<file path="config.mk">
export PLATFORM = ihp-sg13g2
export DESIGN_NAME = vscale_timer
export DESIGN_NICKNAME = d
export VERILOG_FILES = /design/src/rtl/vscale_timer.sv
export SDC_FILE = /design/constraint.sdc
export NUM_CORES = 1
export LEC_CHECK = 0
export BUFFER_PORTS_ARGS = -buffer_cell sg13g2_buf_2
export CAP_MARGIN = 25
export CORE_MARGIN = 24
export CORE_UTILIZATION = 50
export CTS_CLUSTER_SIZE = 4
export DETAILED_ROUTE_END_ITERATION = 12
export PLACE_DENSITY_LB_ADDON = 0.3
export SLEW_MARGIN = 20
export SYNTH_ARGS = -nofsm -noshare
export SYNTH_HDL_FRONTEND = slang
export SYNTH_SLANG_ARGS = --single-unit
</file>
<file path="constraint.sdc">
create_clock -name clk -period 1.5 [get_ports clk]
set_input_delay 0.3 -clock clk [delete_from_list [all_inputs] [get_ports clk]]
set_output_delay 0.3 -clock clk [all_outputs]
set_load 0.005 [all_outputs]
</file>
<file path="src/rtl/vscale_timer.sv">
// vscale_timer: HASTI slave timer with prescaler, compare match and irq.
// Zero-wait-state bus; registers decoded from addr[4:2].
module vscale_timer #(
   parameter int ADDR_WIDTH = 32,
   parameter int BUS_WIDTH  = 32
) (
   input  logic                  clk,
   input  logic                  reset,
   input  logic                  sel,
   input  logic [ADDR_WIDTH-1:0] addr,
   input  logic                  read,
   input  logic                  write,
   input  logic [2:0]            size,
   input  logic [BUS_WIDTH-1:0]  wdata,
   output logic [BUS_WIDTH-1:0]  rdata,
   output logic                  ready,
   output logic                  resp,
   output logic                  irq
);

   localparam logic [2:0] A_CTRL     = 3'd0;
   localparam logic [2:0] A_PRESCALE = 3'd1;
   localparam logic [2:0] A_COMPARE  = 3'd2;
   localparam logic [2:0] A_COUNT    = 3'd3;
   localparam logic [2:0] A_STATUS   = 3'd4;

   // registered address phase
   logic        dp_wr;
   logic        dp_rd;
   logic [2:0]  dp_addr;

   // architectural state
   logic [2:0]  ctrl;
   logic [15:0] prescale;
   logic [31:0] compare;
   logic [31:0] count;
   logic        match;
   logic [15:0] pcnt;

   // next-state values
   logic [15:0] pcnt_next;
   logic [31:0] count_next;
   logic        match_next;

   // decoded write strobes for the current data phase
   logic        wr_ctrl;
   logic        wr_prescale;
   logic        wr_compare;
   logic        wr_count;
   logic        wr_status;

   logic        en;
   logic        irq_en;
   logic        auto_reload;
   logic        tick;
   logic        hit;
   logic [31:0] wword;
   logic [31:0] rword;

   // size, high/low address bits and upper data bits carry no meaning here
   logic        unused_bits;
   assign unused_bits = ^{size, addr, wdata};

   assign wword       = wdata[31:0];
   assign en          = ctrl[0];
   assign irq_en      = ctrl[1];
   assign auto_reload = ctrl[2];

   assign tick = en && (pcnt == prescale);
   assign hit  = tick && (count == compare);

   assign ready = 1'b1;
   assign resp  = 1'b0;
   assign irq   = match & irq_en;

   // capture address phase; read+write together is a write
   always_ff @(posedge clk) begin
      if (reset) begin
         dp_wr   <= 1'b0;
         dp_rd   <= 1'b0;
         dp_addr <= 3'd0;
      end else begin
         dp_wr   <= sel & write;
         dp_rd   <= sel & read & ~write;
         dp_addr <= (sel & (read | write)) ? addr[4:2] : 3'd0;
      end
   end

   // one-hot write strobes from the registered address
   always_comb begin
      wr_ctrl     = 1'b0;
      wr_prescale = 1'b0;
      wr_compare  = 1'b0;
      wr_count    = 1'b0;
      wr_status   = 1'b0;
      if (dp_wr) begin
         unique case (1'b1)
            (dp_addr == A_CTRL):     wr_ctrl     = 1'b1;
            (dp_addr == A_PRESCALE): wr_prescale = 1'b1;
            (dp_addr == A_COMPARE):  wr_compare  = 1'b1;
            (dp_addr == A_COUNT):    wr_count    = 1'b1;
            (dp_addr == A_STATUS):   wr_status   = 1'b1;
            default: ;
         endcase
      end
   end

   // prescaler: restarts on config writes, idles at 0 when disabled
   always_comb begin
      pcnt_next = pcnt + 16'd1;
      if (wr_ctrl || wr_prescale || !en || tick)
         pcnt_next = 16'd0;
   end

   // counter: bus write beats the tick; match uses pre-write count
   always_comb begin
      count_next = count;
      if (wr_count)
         count_next = wword;
      else if (tick)
         count_next = (hit && auto_reload) ? 32'd0 : count + 32'd1;
   end

   // match flag: a new hit beats a simultaneous W1C
   always_comb begin
      match_next = match;
      if (hit)
         match_next = 1'b1;
      else if (wr_status && wword[0])
         match_next = 1'b0;
   end

   // register file and counter state
   always_ff @(posedge clk) begin
      if (reset) begin
         ctrl     <= 3'd0;
         prescale <= 16'd0;
         compare  <= 32'd0;
         count    <= 32'd0;
         match    <= 1'b0;
         pcnt     <= 16'd0;
      end else begin
         if (wr_ctrl)
            ctrl <= wword[2:0];
         if (wr_prescale)
            prescale <= wword[15:0];
         if (wr_compare)
            compare <= wword;
         count <= count_next;
         match <= match_next;
         pcnt  <= pcnt_next;
      end
   end

   // read mux; zero outside a read data phase
   always_comb begin
      rword = 32'd0;
      if (dp_rd) begin
         case (dp_addr)
            A_CTRL:     rword = {29'd0, ctrl};
            A_PRESCALE: rword = {16'd0, prescale};
            A_COMPARE:  rword = compare;
            A_COUNT:    rword = count;
            A_STATUS:   rword = {31'd0, match};
            default:    rword = 32'd0;
         endcase
      end
   end

   assign rdata = rword;

endmodule

</file>
==> After elaboration in Yosys (flattened, before gate mapping) <==
Cells that the tools add are included.
{ "word_totals": {"ff_bits": 105, "out_inout_bits": 35} }
{ "classes": {"add_sub_neg": 2, "eq_ne": 6, "mux": 17, "bitwise": 8, "reduce_logical": 13} }
{ "ops": {"columns": ["op", "count"], "rows": [
  ["$pmux W32 S5", 1],
  ["$mux W32", 4],
  ["$add A32 B1 Y32 const B", 1],
  ["$eq A32 B32 Y1", 1],
  ["$add A16 B1 Y16 const B", 1],
  ["$eq A16 B16 Y1", 1],
  ["$mux W1", 12],
  ["$eq A3 B2 Y1 const B", 2],
  ["$and A1 B1 Y1", 5],
  ["$logic_and A1 B1 Y1", 4],
  ["$reduce_bool A2 Y1", 2],
  ["$reduce_or A2 Y1", 2],
  ["$eq A3 B1 Y1 const B", 1],
  ["$eq A3 B3 Y1 const B", 1],
  ["$logic_not A3 Y1", 1],
  ["$logic_or A1 B1 Y1", 3],
  ["$not A1 Y1", 2],
  ["$logic_not A1 Y1", 1],
  ["$or A1 B1 Y1", 1]
]} }

==> Logic depth before layout (Yosys ltp) <==
Gate-level depths: netlist of the first run.
{ "logic_depth": {"word_depth": 7, "mapped_depth": 11, "depth_no_buf": 7} }

==> Worst setup path before layout of the first run <==
No wires, ideal clock.
{ "synth_path": {"path_kind": "flip-flop to flip-flop", "startpoint": "reg count[3]", "endpoint": "reg count[30]", "setup_time_ns": 0.138, "arrival_ns": 1.317, "setup_slack_ns": 0.045, "path_stages_with_launch": 11, "path_buffers": 3, "synth_period_minus_slack_ns": 1.455, "cell_sequence": "dfrbpq_1 buf_4 nand4_1 buf_8 nor4_2 nand3_1 buf_4 nor2_2 and3_1 a21oi_2 a221oi_1"} }
{ "synth_via": {"elab_chain_cells": 6} }
{ "synth_lines": {"columns": ["item", "line_no", "source"], "rows": [
  ["start: declaration", "36", "logic [31:0] count;"],
  ["start signal: assignment", "149", "count <= count_next;"],
  ["parallel branches: the longest is 3 deep, another holds $add A32 B1 Y32", null, null],
  ["$mux W32 (*)", "121", "count_next = (hit && auto_reload) ? 32'd0 : count + 32'd1;"],
  ["$mux W32 (*)", "120", "else if (tick)"],
  ["$mux W32 (*)", "118", "if (wr_count)"]
]} }
Mark *: on every way between the ends. The select of a mux whose other input is x is not followed.
A chain may end at the register's enable or synchronous reset.

==> Worst setup path in the final report of the first run <==
{ "layout_path": {"startpoint": "reg compare[22]", "endpoint": "reg count[28]"} }
{ "layout_via": {"elab_chain_cells": 6} }
{ "layout_lines": {"columns": ["item", "line_no", "source"], "rows": [
  ["start: declaration", "35", "logic [31:0] compare;"],
  ["start signal: assignment", "148", "compare <= wword;"],
  ["$eq A32 B32 Y1", "70", "assign hit = tick && (count == compare);"],
  ["$logic_and A1 B1 Y1", "70", null],
  ["$logic_and A1 B1 Y1", "121", null],
  ["$mux W32", "121", null],
  ["$mux W32", "120", null],
  ["$mux W32", "118", null]
]} }
Every way passes these cells. The select of a mux whose other input is x is not followed.

==> results_dict.tcl, run 1 <==
set metrics [dict create \
    wl_metal4_um 1450 \
    io_buffers 72 \
    cp-end-kind "register" \
    p_clk_frac 0.366 \
    setup_viol 32 \
    rsz0062_at_grt "yes" \
    vdd_drop_max_uv 9770 \
    setup-tns-final_ns -3.45 \
    combPwrFrac 0.060 \
    clockBufferDepth 2 \
    cts-hold-fix-buffers 0 \
    nets 1274 \
    clk_latency_ns 0.30 \
    max_freq_ghz 0.603 \
    tritoncts "done" \
    violations "max-fanout violations, negative setup slack" \
    rr_worst_depth 11 \
    seq_area_um2 5170 \
    fin_skew_ns 0.00713 \
    min_to "dp_rd" \
    area_delta_synth_final_pct 31.6 \
    p_sw_frac 0.161 \
    start_util 0.511 \
    p_leak_nw 615 \
    rows 41 \
    gp_congestion 0.528 \
    rrSetupSlack_ns -0.16 \
    multi_input_area_um2 6340 \
    criticalPathCategory "reg2reg" \
    timing.hold.ws_ns 0.126 \
    dieArea_um2 42600 \
    synthDistinctLibCells 36 \
    cell_internal_pwr_w 0.00562 \
    drive_gt1_frac 0.189 \
    n_tap_cell 0 \
    holdPathStages 2 \
    r2r_start "compare[22]" \
    hold_viol 0 \
    avgSynthCellArea_um2 15.1 \
    post-route-util 0.673 \
    layout_min_cycle_time_ns 1.66 \
    grt_max_degree 17 \
    nFillCells 1198 \
    netlist_area_um2 12600 \
    route.metal3.wl_um 12900 \
    clkSlewWorstSetupHoldPaths_ns 0.03 \
    power_density_nw_per_um2 406 \
    highest_layer "Metal5" \
    relSlewSlack 0.899 \
    vias 6996 \
    cts.sinks 105 \
    tightest_slew_ns 0.254 \
    yosys_register_bits 105 \
    ios 107 \
    routed_wl_um 30000 \
    timing.final.max_slew_violations 0 \
    die_w_um 206 \
    yosysWarnings 1 \
    grt_pass1_vias 7101 \
    ys_seq_area_frac 0.410 \
    core_um2 24500 \
    drt_pre_antenna_iters 5 \
    hp-start "write" \
    n_antenna_cell 0 \
    hp-class "in2reg" \
    overflow 0 \
    grt_pass1_wl_um 46500 \
    p_seq_frac 0.573 \
    vias_per_cell 5.80 \
    switching_power_w 0.00108 \
    wire_per_inst_um 24.8 \
    track_usage 0.0944 \
    drv_fanout 1 \
    antenna_found_initial 0 \
    layout_worst_path_cycle_share 1.11 \
    critPathLaunch "compare[22]" \
    antenna_left 0 \
    status "complete, but fails checks" \
    initialDrtViolationCount 439 \
    setup_slack_ns -0.158 \
    setup.worst_path.start_class "register" \
    tritoncts.num_buffers 17 \
    die_h_um 206 \
    drv_cap 0 \
    critPathMaxFanout 5 \
    cp_data_required_time_ns 1.69 \
    cp_data_arrival_time_ns 1.85 \
    htreeDepth 4 \
    rr_endpoint "count[28]" \
    place_hpwl_um 23100 \
    wl_metal2_um 15700 \
    drc 0 \
    synth_cells 830 \
    clock-root-buffer "buf_8" \
]
==> cell families after synthesis <==
family / share of synthesized area
simple gates: 0.248
compound gates: 0.139
buf+inv: 0.102
flops: 0.410
xor+xnor: 0.0740
mux: 0.0247
other cells: 0.00116
==> power by group through the flow <==
| stage | logic (W) | registers, W | clock network (W) |
|---|---|---|---|
| global route | 0.000440 | 0.00384 | 0.00259 |
| floorplan | 0.000203 | 0.00387 | 0 |
| CTS | 0.000360 | 0.00384 | 0.00249 |
| global placement | 0.000319 | 0.00387 | 0 |
| finish | 0.000404 | 0.00384 | 0.00245 |
| detailed placement | 0.000320 | 0.00388 | 0 |
==> cells in the final DEF (no fill, tap or decap), drive strengths merged <==
| cell type | count |
|---|---|
| buf | 353 |
| nand2 | 121 |
| tiehi | 106 |
| dfrbpq | 105 |
| a21oi | 70 |
| nor2 | 68 |
| xor2 | 54 |
| a22oi | 48 |
| o21ai | 33 |
| nor2b | 32 |
| inv | 30 |
| nor3 | 28 |
| and2 | 23 |
| nor4 | 23 |
| nand4 | 21 |
| a221oi | 20 |
| nand3 | 19 |
| mux2 | 17 |
| nand2b | 10 |
| xnor2 | 10 |
| and4 | 6 |
| and3 | 4 |
| or4 | 2 |
| or2 | 2 |
| nand3b | 1 |
| tielo | 1 |
==> metrics by stage <==
step | setup WS [ns] | power, W | instances | cell area (um^2)
floorplan | 0.0451 | 0.00407 | 935 | 13300
global placement | -0.138 | 0.00419 | 1143 | 14600
detailed placement | -0.170 | 0.00420 | 1143 | 14600
CTS | -0.0644 | 0.00669 | 1186 | 15900
global route | -0.250 | 0.00687 | 1207 | 16500
finish | -0.158 | 0.00670 | 1207 | 16500
==> critical path: stages (launching register included) <==
cell	delay, ns
dfrbpq_1	0.20
xor2_1	0.15
nor4_1	0.20
nand4_1	0.22
nor3_2	0.21
buf_2	0.14
buf_1	0.08
nor2_2	0.05
buf_4	0.10
nand3b_1	0.06
buf_1	0.08
o21ai_1	0.06
==> worst max-delay path by stage <==
stage                end  slack, ns  cells past startpoint
3_5_place_dp    count[7]      -0.17                      9
3_3_place_gp    count[1]      -0.14                     10
2_1_floorplan  count[30]       0.05                     10
6_report       count[28]      -0.16                     11
5_1_grt        count[11]      -0.25                     11
4_1_cts         count[7]      -0.06                      9
==> cell usage after synthesis, drive strengths merged <==
cell / number / area [um^2]
and4: 6 / 90.7
buf: 88 / 1160
nor4: 23 / 283
tiehi: 1 / 7.26
nand4: 21 / 229
mux2: 17 / 310
nand2b: 10 / 90.7
nand3b: 1 / 12.7
a22oi: 48 / 521
and3: 4 / 50.8
nor2: 68 / 504
dfrbpq: 105 / 5140
nand3: 19 / 172
inv: 23 / 125
nor2b: 32 / 290
a221oi: 20 / 290
or2: 2 / 18.1
tielo: 1 / 7.26
and2: 23 / 209
a21oi: 70 / 640
xor2: 54 / 784
nor3: 28 / 261
o21ai: 33 / 299
or4: 2 / 29.0
xnor2: 10 / 145
nand2: 121 / 878
==> layout make-up <==
class / count / area share
sequential: 105 / 0.313
clock buffer: 17 / 0.0454
timing repair buffer: 336 / 0.201
clock inverter: 7 / 0.00231
multi-input combinational: 612 / 0.384
inverter: 23 / 0.00758
tie: 107 / 0.0470
==> registers in the layout (all words and copies together) (netlist names) <==
register	flops
compare	32
ctrl	3
match	1
dp_addr	3
dp_rd	1
count	32
prescale	16
dp_wr	1
pcnt	16
==> repair_timing <==
action / CTS / global route
resized for setup: 60 / 74
setup buffers: 22 / 26
pin swaps: 41 / 56
setup endpoints to repair: 78 / 75
==> metal layers <==
metal / up-vias / global-route usage
Metal5: - / 0
Metal4: 6 / 0.00157
Metal3: 254 / 0.149
Metal2: 3153 / 0.237
Metal1: 3583 / -
(Power assumes the default switching activity.)
==> run 2: changes to the inputs <==
--- a/config.mk
+++ b/config.mk
@@ -12,6 +12,7 @@
 export CTS_CLUSTER_SIZE = 4
 export DETAILED_ROUTE_END_ITERATION = 12
 export PLACE_DENSITY_LB_ADDON = 0.3
+export SETUP_SLACK_MARGIN = 0.4
 export SLEW_MARGIN = 20
 export SYNTH_ARGS = -nofsm -noshare
 export SYNTH_HDL_FRONTEND = slang
==> results_dict.tcl, run 2 (synthesized netlist as in run 1, its figures left out) <==
set metrics [dict create \
    status "complete, but fails checks" \
    violations "max-fanout violations, negative setup slack" \
    rrSetupSlack_ns -0.17 \
    max_freq_ghz 0.600 \
    dieArea_um2 42600 \
    reg.largest.list "compare x32, count x32" \
    clock-root-buffer "buf_8" \
    critPathMaxFanout 6 \
    power_density_nw_per_um2 399 \
    critPathBufInv 3 \
    criticalPathCategory "reg2reg" \
    finalNonFillerCells 1219 \
    setup_viol 32 \
    cts.sinks 105 \
    grt_pass1_wl_um 45100 \
    area_delta_synth_final_pct 35.5 \
    rr_endpoint "count[7]" \
    layout_worst_path_cycle_share 1.11 \
    antenna_found_initial 0 \
    relSlewSlack 0.893 \
    track_usage 0.0924 \
    setup.worst_path.start_class "register" \
    clk_latency_ns 0.30 \
    wire_per_inst_um 25.1 \
    die_w_um 206 \
    n_antenna_cell 0 \
    cpLargestDelayFamily "simple AND/OR/NAND/NOR gates" \
    cp-end-kind "register" \
    cp_data_required_time_ns 1.66 \
    hold_viol 0 \
    tritoncts "done" \
    overflow 0 \
    cp_data_arrival_time_ns 1.83 \
    start_util 0.511 \
    rsz0062_at_grt "yes" \
    nets 1279 \
    holdPathStages 2 \
    p_leak_nw 590 \
    io_buffers 72 \
    vias_per_cell 5.83 \
    worst_path_most_repeated_cell "buf_8" \
    grt_pass1_vias 6866 \
    setup_slack_ns -0.166 \
    rr_worst_depth 10 \
    cts-hold-fix-buffers 0 \
    antenna_left 0 \
    wl_metal4_um 1880 \
    routed_wl_um 30600 \
    path_cells "xor2_1, nor4_2, nand3_1, or4_1, nor2_2, buf_8, buf_1, buf_8, a21oi_2, a221oi_1" \
    hp-class "in2reg" \
    critPathMaxStageDelay_ns 0.29 \
    crit_slowest_cell "or4_1" \
    setup-tns-final_ns -2.79 \
    core_um2 24500 \
    clockBufferDepth 2 \
    dp_cells 1135 \
    place_hpwl_um 23100 \
    worstSetupEndpoint "count[7]" \
    drc 0 \
    tightest_slew_ns 0.268 \
    initialDrtViolationCount 472 \
    clkSlewWorstSetupHoldPaths_ns 0.03 \
    rows 41 \
    r2r_start "pcnt[6]" \
    tritoncts.num_buffers 17 \
    ios 107 \
    gp_congestion 0.523 \
    drv_cap 0 \
    grt_max_degree 17 \
    drive_gt1_frac 0.248 \
    vdd_drop_max_uv 20600 \
    fin_skew_ns 0.00712 \
    layout_commonest_cell "buf_1" \
    critPathLaunch "pcnt[6]" \
    layout_min_cycle_time_ns 1.67 \
    route.metal3.wl_um 12500 \
    htreeDepth 4 \
    layout_common_cells "192 x buf_1, 106 x tiehi, 105 x buf_2" \
    n_tap_cell 0 \
    drt_pre_antenna_iters 4 \
    timing.final.max_slew_violations 0 \
    die_h_um 206 \
    vias 7103 \
    wl_metal2_um 16200 \
    drv_fanout 1 \
    path_depth 10 \
]
run 2: cell types whose count changed in the layout (fill, tap and decap cells not counted), sizes merged:
cell / before / now
buf: 353 / 365
run 2: area by class of cell:
class,instances,area [um^2]
Fill cell,1183,7540
Multi-Input combinational cell,612,6580
Sequential cell,105,5190
Timing Repair Buffer,341,3500
Clock buffer,24,800
Tie cell,107,777
Inverter,23,125
Clock inverter,7,38.1
run 2: worst min path at each step:
stage	start	to	slack, ns
after floorplan	ctrl[2]	ctrl[2]	0.28
after global placement	ctrl[2]	ctrl[2]	0.29
after detailed placement	ctrl[2]	ctrl[2]	0.31
after CTS	write	dp_rd	0.10
after global routing	write	dp_rd	0.11
final	write	dp_rd	0.12
run 2: routing by layer:
layer   track usage  vias up  share of wire
Metal1            -     3597              -
Metal2        0.233     3186           0.53
Metal3        0.142      314           0.41
Metal4      0.00459        6          0.061
Metal5            0        -         0.0010
run 2: metrics by stage:
stage | hold WS [ns] | total power (W) | util | setup slack [ns] | cell area, um^2
2_1_floorplan | 0.278 | 0.00409 | - | 0.0893 | 13600
3_3_place_gp | 0.291 | 0.00419 | 0.595 | -0.112 | 14600
3_5_place_dp | 0.305 | 0.00419 | 0.595 | -0.131 | 14600
4_1_cts | 0.104 | 0.00678 | 0.656 | -0.0810 | 16100
5_1_grt | 0.105 | 0.00696 | 0.693 | -0.248 | 17000
6_report | 0.125 | 0.00679 | 0.693 | -0.166 | 17000
run 2: repair_timing:
action / CTS / global route
resized for setup: 74 / 122
pin swaps: 55 / 69
setup buffers: 24 / 29
hold endpoints to repair: 0 / 0
setup endpoints to repair: 113 / 125
run 2: worst register-to-register path, stage delays in order (launching register included):
cell and delay [ns]:
dfrbpq_2 0.19, xor2_1 0.13, nor4_2 0.18, nand3_1 0.13, or4_1 0.29, nor2_2 0.15, buf_8 0.12, buf_1 0.09
buf_8 0.08, a21oi_2 0.05, a221oi_1 0.12
run 2: where the power goes:
group / internal [W] / switching (W)
clock network: 0.00166 / 0.000864
logic: 0.000181 / 0.000234
registers: 0.00383 / 0.0000147
total: 0.00568 / 0.00111
==> run 3: changes to the inputs <==
--- a/config.mk
+++ b/config.mk
@@ -7,12 +7,12 @@
 export LEC_CHECK = 0
 export BUFFER_PORTS_ARGS = -buffer_cell sg13g2_buf_2
 export CAP_MARGIN = 25
-export CORE_MARGIN = 24
+export CORE_MARGIN = 20
 export CORE_UTILIZATION = 50
 export CTS_CLUSTER_SIZE = 4
 export DETAILED_ROUTE_END_ITERATION = 12
 export PLACE_DENSITY_LB_ADDON = 0.3
-export SETUP_SLACK_MARGIN = 0.4
+export SETUP_SLACK_MARGIN = 0.02
 export SLEW_MARGIN = 20
 export SYNTH_ARGS = -nofsm -noshare
 export SYNTH_HDL_FRONTEND = slang
==> results_dict.tcl, run 3 (synthesized netlist as in run 1, its figures left out) <==
set metrics [dict create \
    status "complete, but fails checks" \
    violations "max-fanout violations, negative setup slack" \
    htreeDepth 4 \
    critPathMaxStageDelay_ns 0.20 \
    crit_slowest_cell "dfrbpq_2" \
    rr_endpoint "count[11]" \
    multi_input_area_um2 6360 \
    fin_area_um2 16600 \
    grt_pass1_vias 6958 \
    antenna_left 0 \
    place_hpwl_um 22900 \
    clk_latency_ns 0.30 \
    drt_pre_antenna_iters 4 \
    drc 0 \
    fin_skew_ns 0.00394 \
    r2r_start "compare[4]" \
    rsz0062_at_grt "yes" \
    criticalPathCategory "reg2reg" \
    seq_area_um2 5160 \
    die_h_um 198 \
    worst_path_most_repeated_cell "buf_2" \
    cts-hold-fix-buffers 0 \
    core_um2 24500 \
    start_util 0.513 \
    initialDrtViolationCount 446 \
    dieArea_um2 39400 \
    track_usage 0.0999 \
    clkSlewWorstSetupHoldPaths_ns 0.03 \
    cp_data_required_time_ns 1.68 \
    layout_worst_path_cycle_share 1.07 \
    drv_fanout 1 \
    drv_cap 0 \
    hp-class "in2reg" \
    reg.largest.list "compare x32, count x32" \
    critPathLaunch "compare[4]" \
    power_density_nw_per_um2 403 \
    layout_commonest_cell "buf_1" \
    grt_max_degree 17 \
    timing.final.max_slew_violations 0 \
    critPathMaxFanout 4 \
    place_area_um2 14600 \
    n_tap_cell 0 \
    setup.worst_path.start_class "register" \
    vias_per_cell 5.81 \
    p_leak_nw 600 \
    cpLargestDelayFamily "buffers and inverters" \
    wire_per_inst_um 24.6 \
    path_depth 12 \
    layout_min_cycle_time_ns 1.61 \
    finalNonFillerCells 1213 \
    routed_wl_um 29800 \
    antenna_found_initial 0 \
    dp_cells 1148 \
    setup-tns-final_ns -2.03 \
    tightest_slew_ns 0.291 \
    gp_congestion 0.522 \
    rr_worst_depth 12 \
    n_antenna_cell 0 \
    cp-end-kind "register" \
    max_freq_ghz 0.621 \
    vdd_drop_max_uv 7690 \
    grt_pass1_wl_um 45200 \
    area_delta_synth_final_pct 32.0 \
    path_cells "xor2_1, nor4_1, buf_2, nand4_1, buf_2, nor3_2, buf_2, buf_2, a21oi_2, buf_2, a22oi_1, o21ai_1" \
    drive_gt1_frac 0.192 \
    layout_common_cells "188 x buf_1, 121 x nand2_1, 114 x buf_2" \
    nets 1280 \
    tritoncts "done" \
    vias 7051 \
    setup_viol 31 \
    tritoncts.num_buffers 17 \
    io_buffers 72 \
    critPathBufInv 5 \
    rows 41 \
    overflow 0 \
    clockBufferDepth 2 \
    ios 107 \
    rrSetupSlack_ns -0.11 \
    clock-root-buffer "buf_8" \
    hold_viol 0 \
    relSlewSlack 0.884 \
    cts.sinks 105 \
    nFillCells 1220 \
    die_w_um 198 \
    setup_slack_ns -0.110 \
    cp_data_arrival_time_ns 1.79 \
    worstSetupEndpoint "count[11]" \
]
-- run 3: cell count changes in the layout (fill, tap and decap cells not counted), moves of 3 or more --
cell | before | now
nand2_1 | 89 | 121
buf_2 | 105 | 114
buf_4 | 14 | 10
buf_1 | 192 | 188
a21oi_2 | 30 | 7
buf_8 | 32 | 26
nor3_2 | 2 | 5
nand2_2 | 32 | 0
dfrbpq_2 | 24 | 10
nor3_1 | 26 | 23
dfrbpq_1 | 81 | 95
a21oi_1 | 40 | 63
-- run 3: routing by layer --
metal,track usage,wire length (um),up-vias
Metal5,0,33,-
Metal4,0.00216,1620,4
Metal3,0.159,13100,282
Metal2,0.248,15100,3168
Metal1,-,-,3597
-- run 3: what timing repair did --
action,in CTS,in global routing
gates resized for setup,70,64
pin swaps,45,59
setup endpoints to repair,80,81
hold endpoints to repair,0,0
setup buffers,22,24
-- run 3: power by group --
part | internal (W) | switching, W | total (W)
clock network | 0.00161 | 0.000829 | 0.00244
logic | 0.000175 | 0.000228 | 0.000403
registers | 0.00383 | 0.0000130 | 0.00384
total | 0.00562 | 0.00107 | 0.00669
-- run 3: area by class of cell --
type                       count  share of cell area
clock inverter                 7             0.00230
multi-input combinational    612               0.384
sequential                   105               0.311
clock buffer                  17              0.0452
inverter                      23             0.00755
timing repair buffer         342               0.203
tie                          107              0.0469
-- run 3: worst min-delay path by stage --
stage | from | to | slack, ns | depth (start not counted)
after floorplan | ctrl[2] | ctrl[2] | 0.28 | 2
after global placement | ctrl[2] | ctrl[2] | 0.29 | 2
after detailed placement | ctrl[2] | ctrl[2] | 0.30 | 2
after CTS | write | dp_rd | 0.11 | 2
after global routing | write | dp_rd | 0.11 | 2
final | write | dp_rd | 0.12 | 2
-- run 3: stage by stage --
| stage | util | worst slack (ns) | power (W) | hold slack [ns] |
|---|---|---|---|---|
| after floorplan | - | 0.0451 | 0.00407 | 0.278 |
| after global placement | 0.598 | -0.128 | 0.00419 | 0.287 |
| after detailed placement | 0.598 | -0.190 | 0.00420 | 0.295 |
| after CTS | 0.654 | -0.0980 | 0.00667 | 0.113 |
| after global routing | 0.677 | -0.215 | 0.00686 | 0.108 |
| final | 0.677 | -0.110 | 0.00669 | 0.125 |
-- run 3: worst reg2reg max path, stage delays in order, from the launching register on --
cell      delay, ns
dfrbpq_2       0.20
xor2_1         0.12
nor4_1         0.17
buf_2          0.12
nand4_1        0.08
buf_2          0.11
nor3_2         0.12
buf_2          0.12
buf_2          0.08
a21oi_2        0.09
buf_2          0.11
a22oi_1        0.12
o21ai_1        0.06
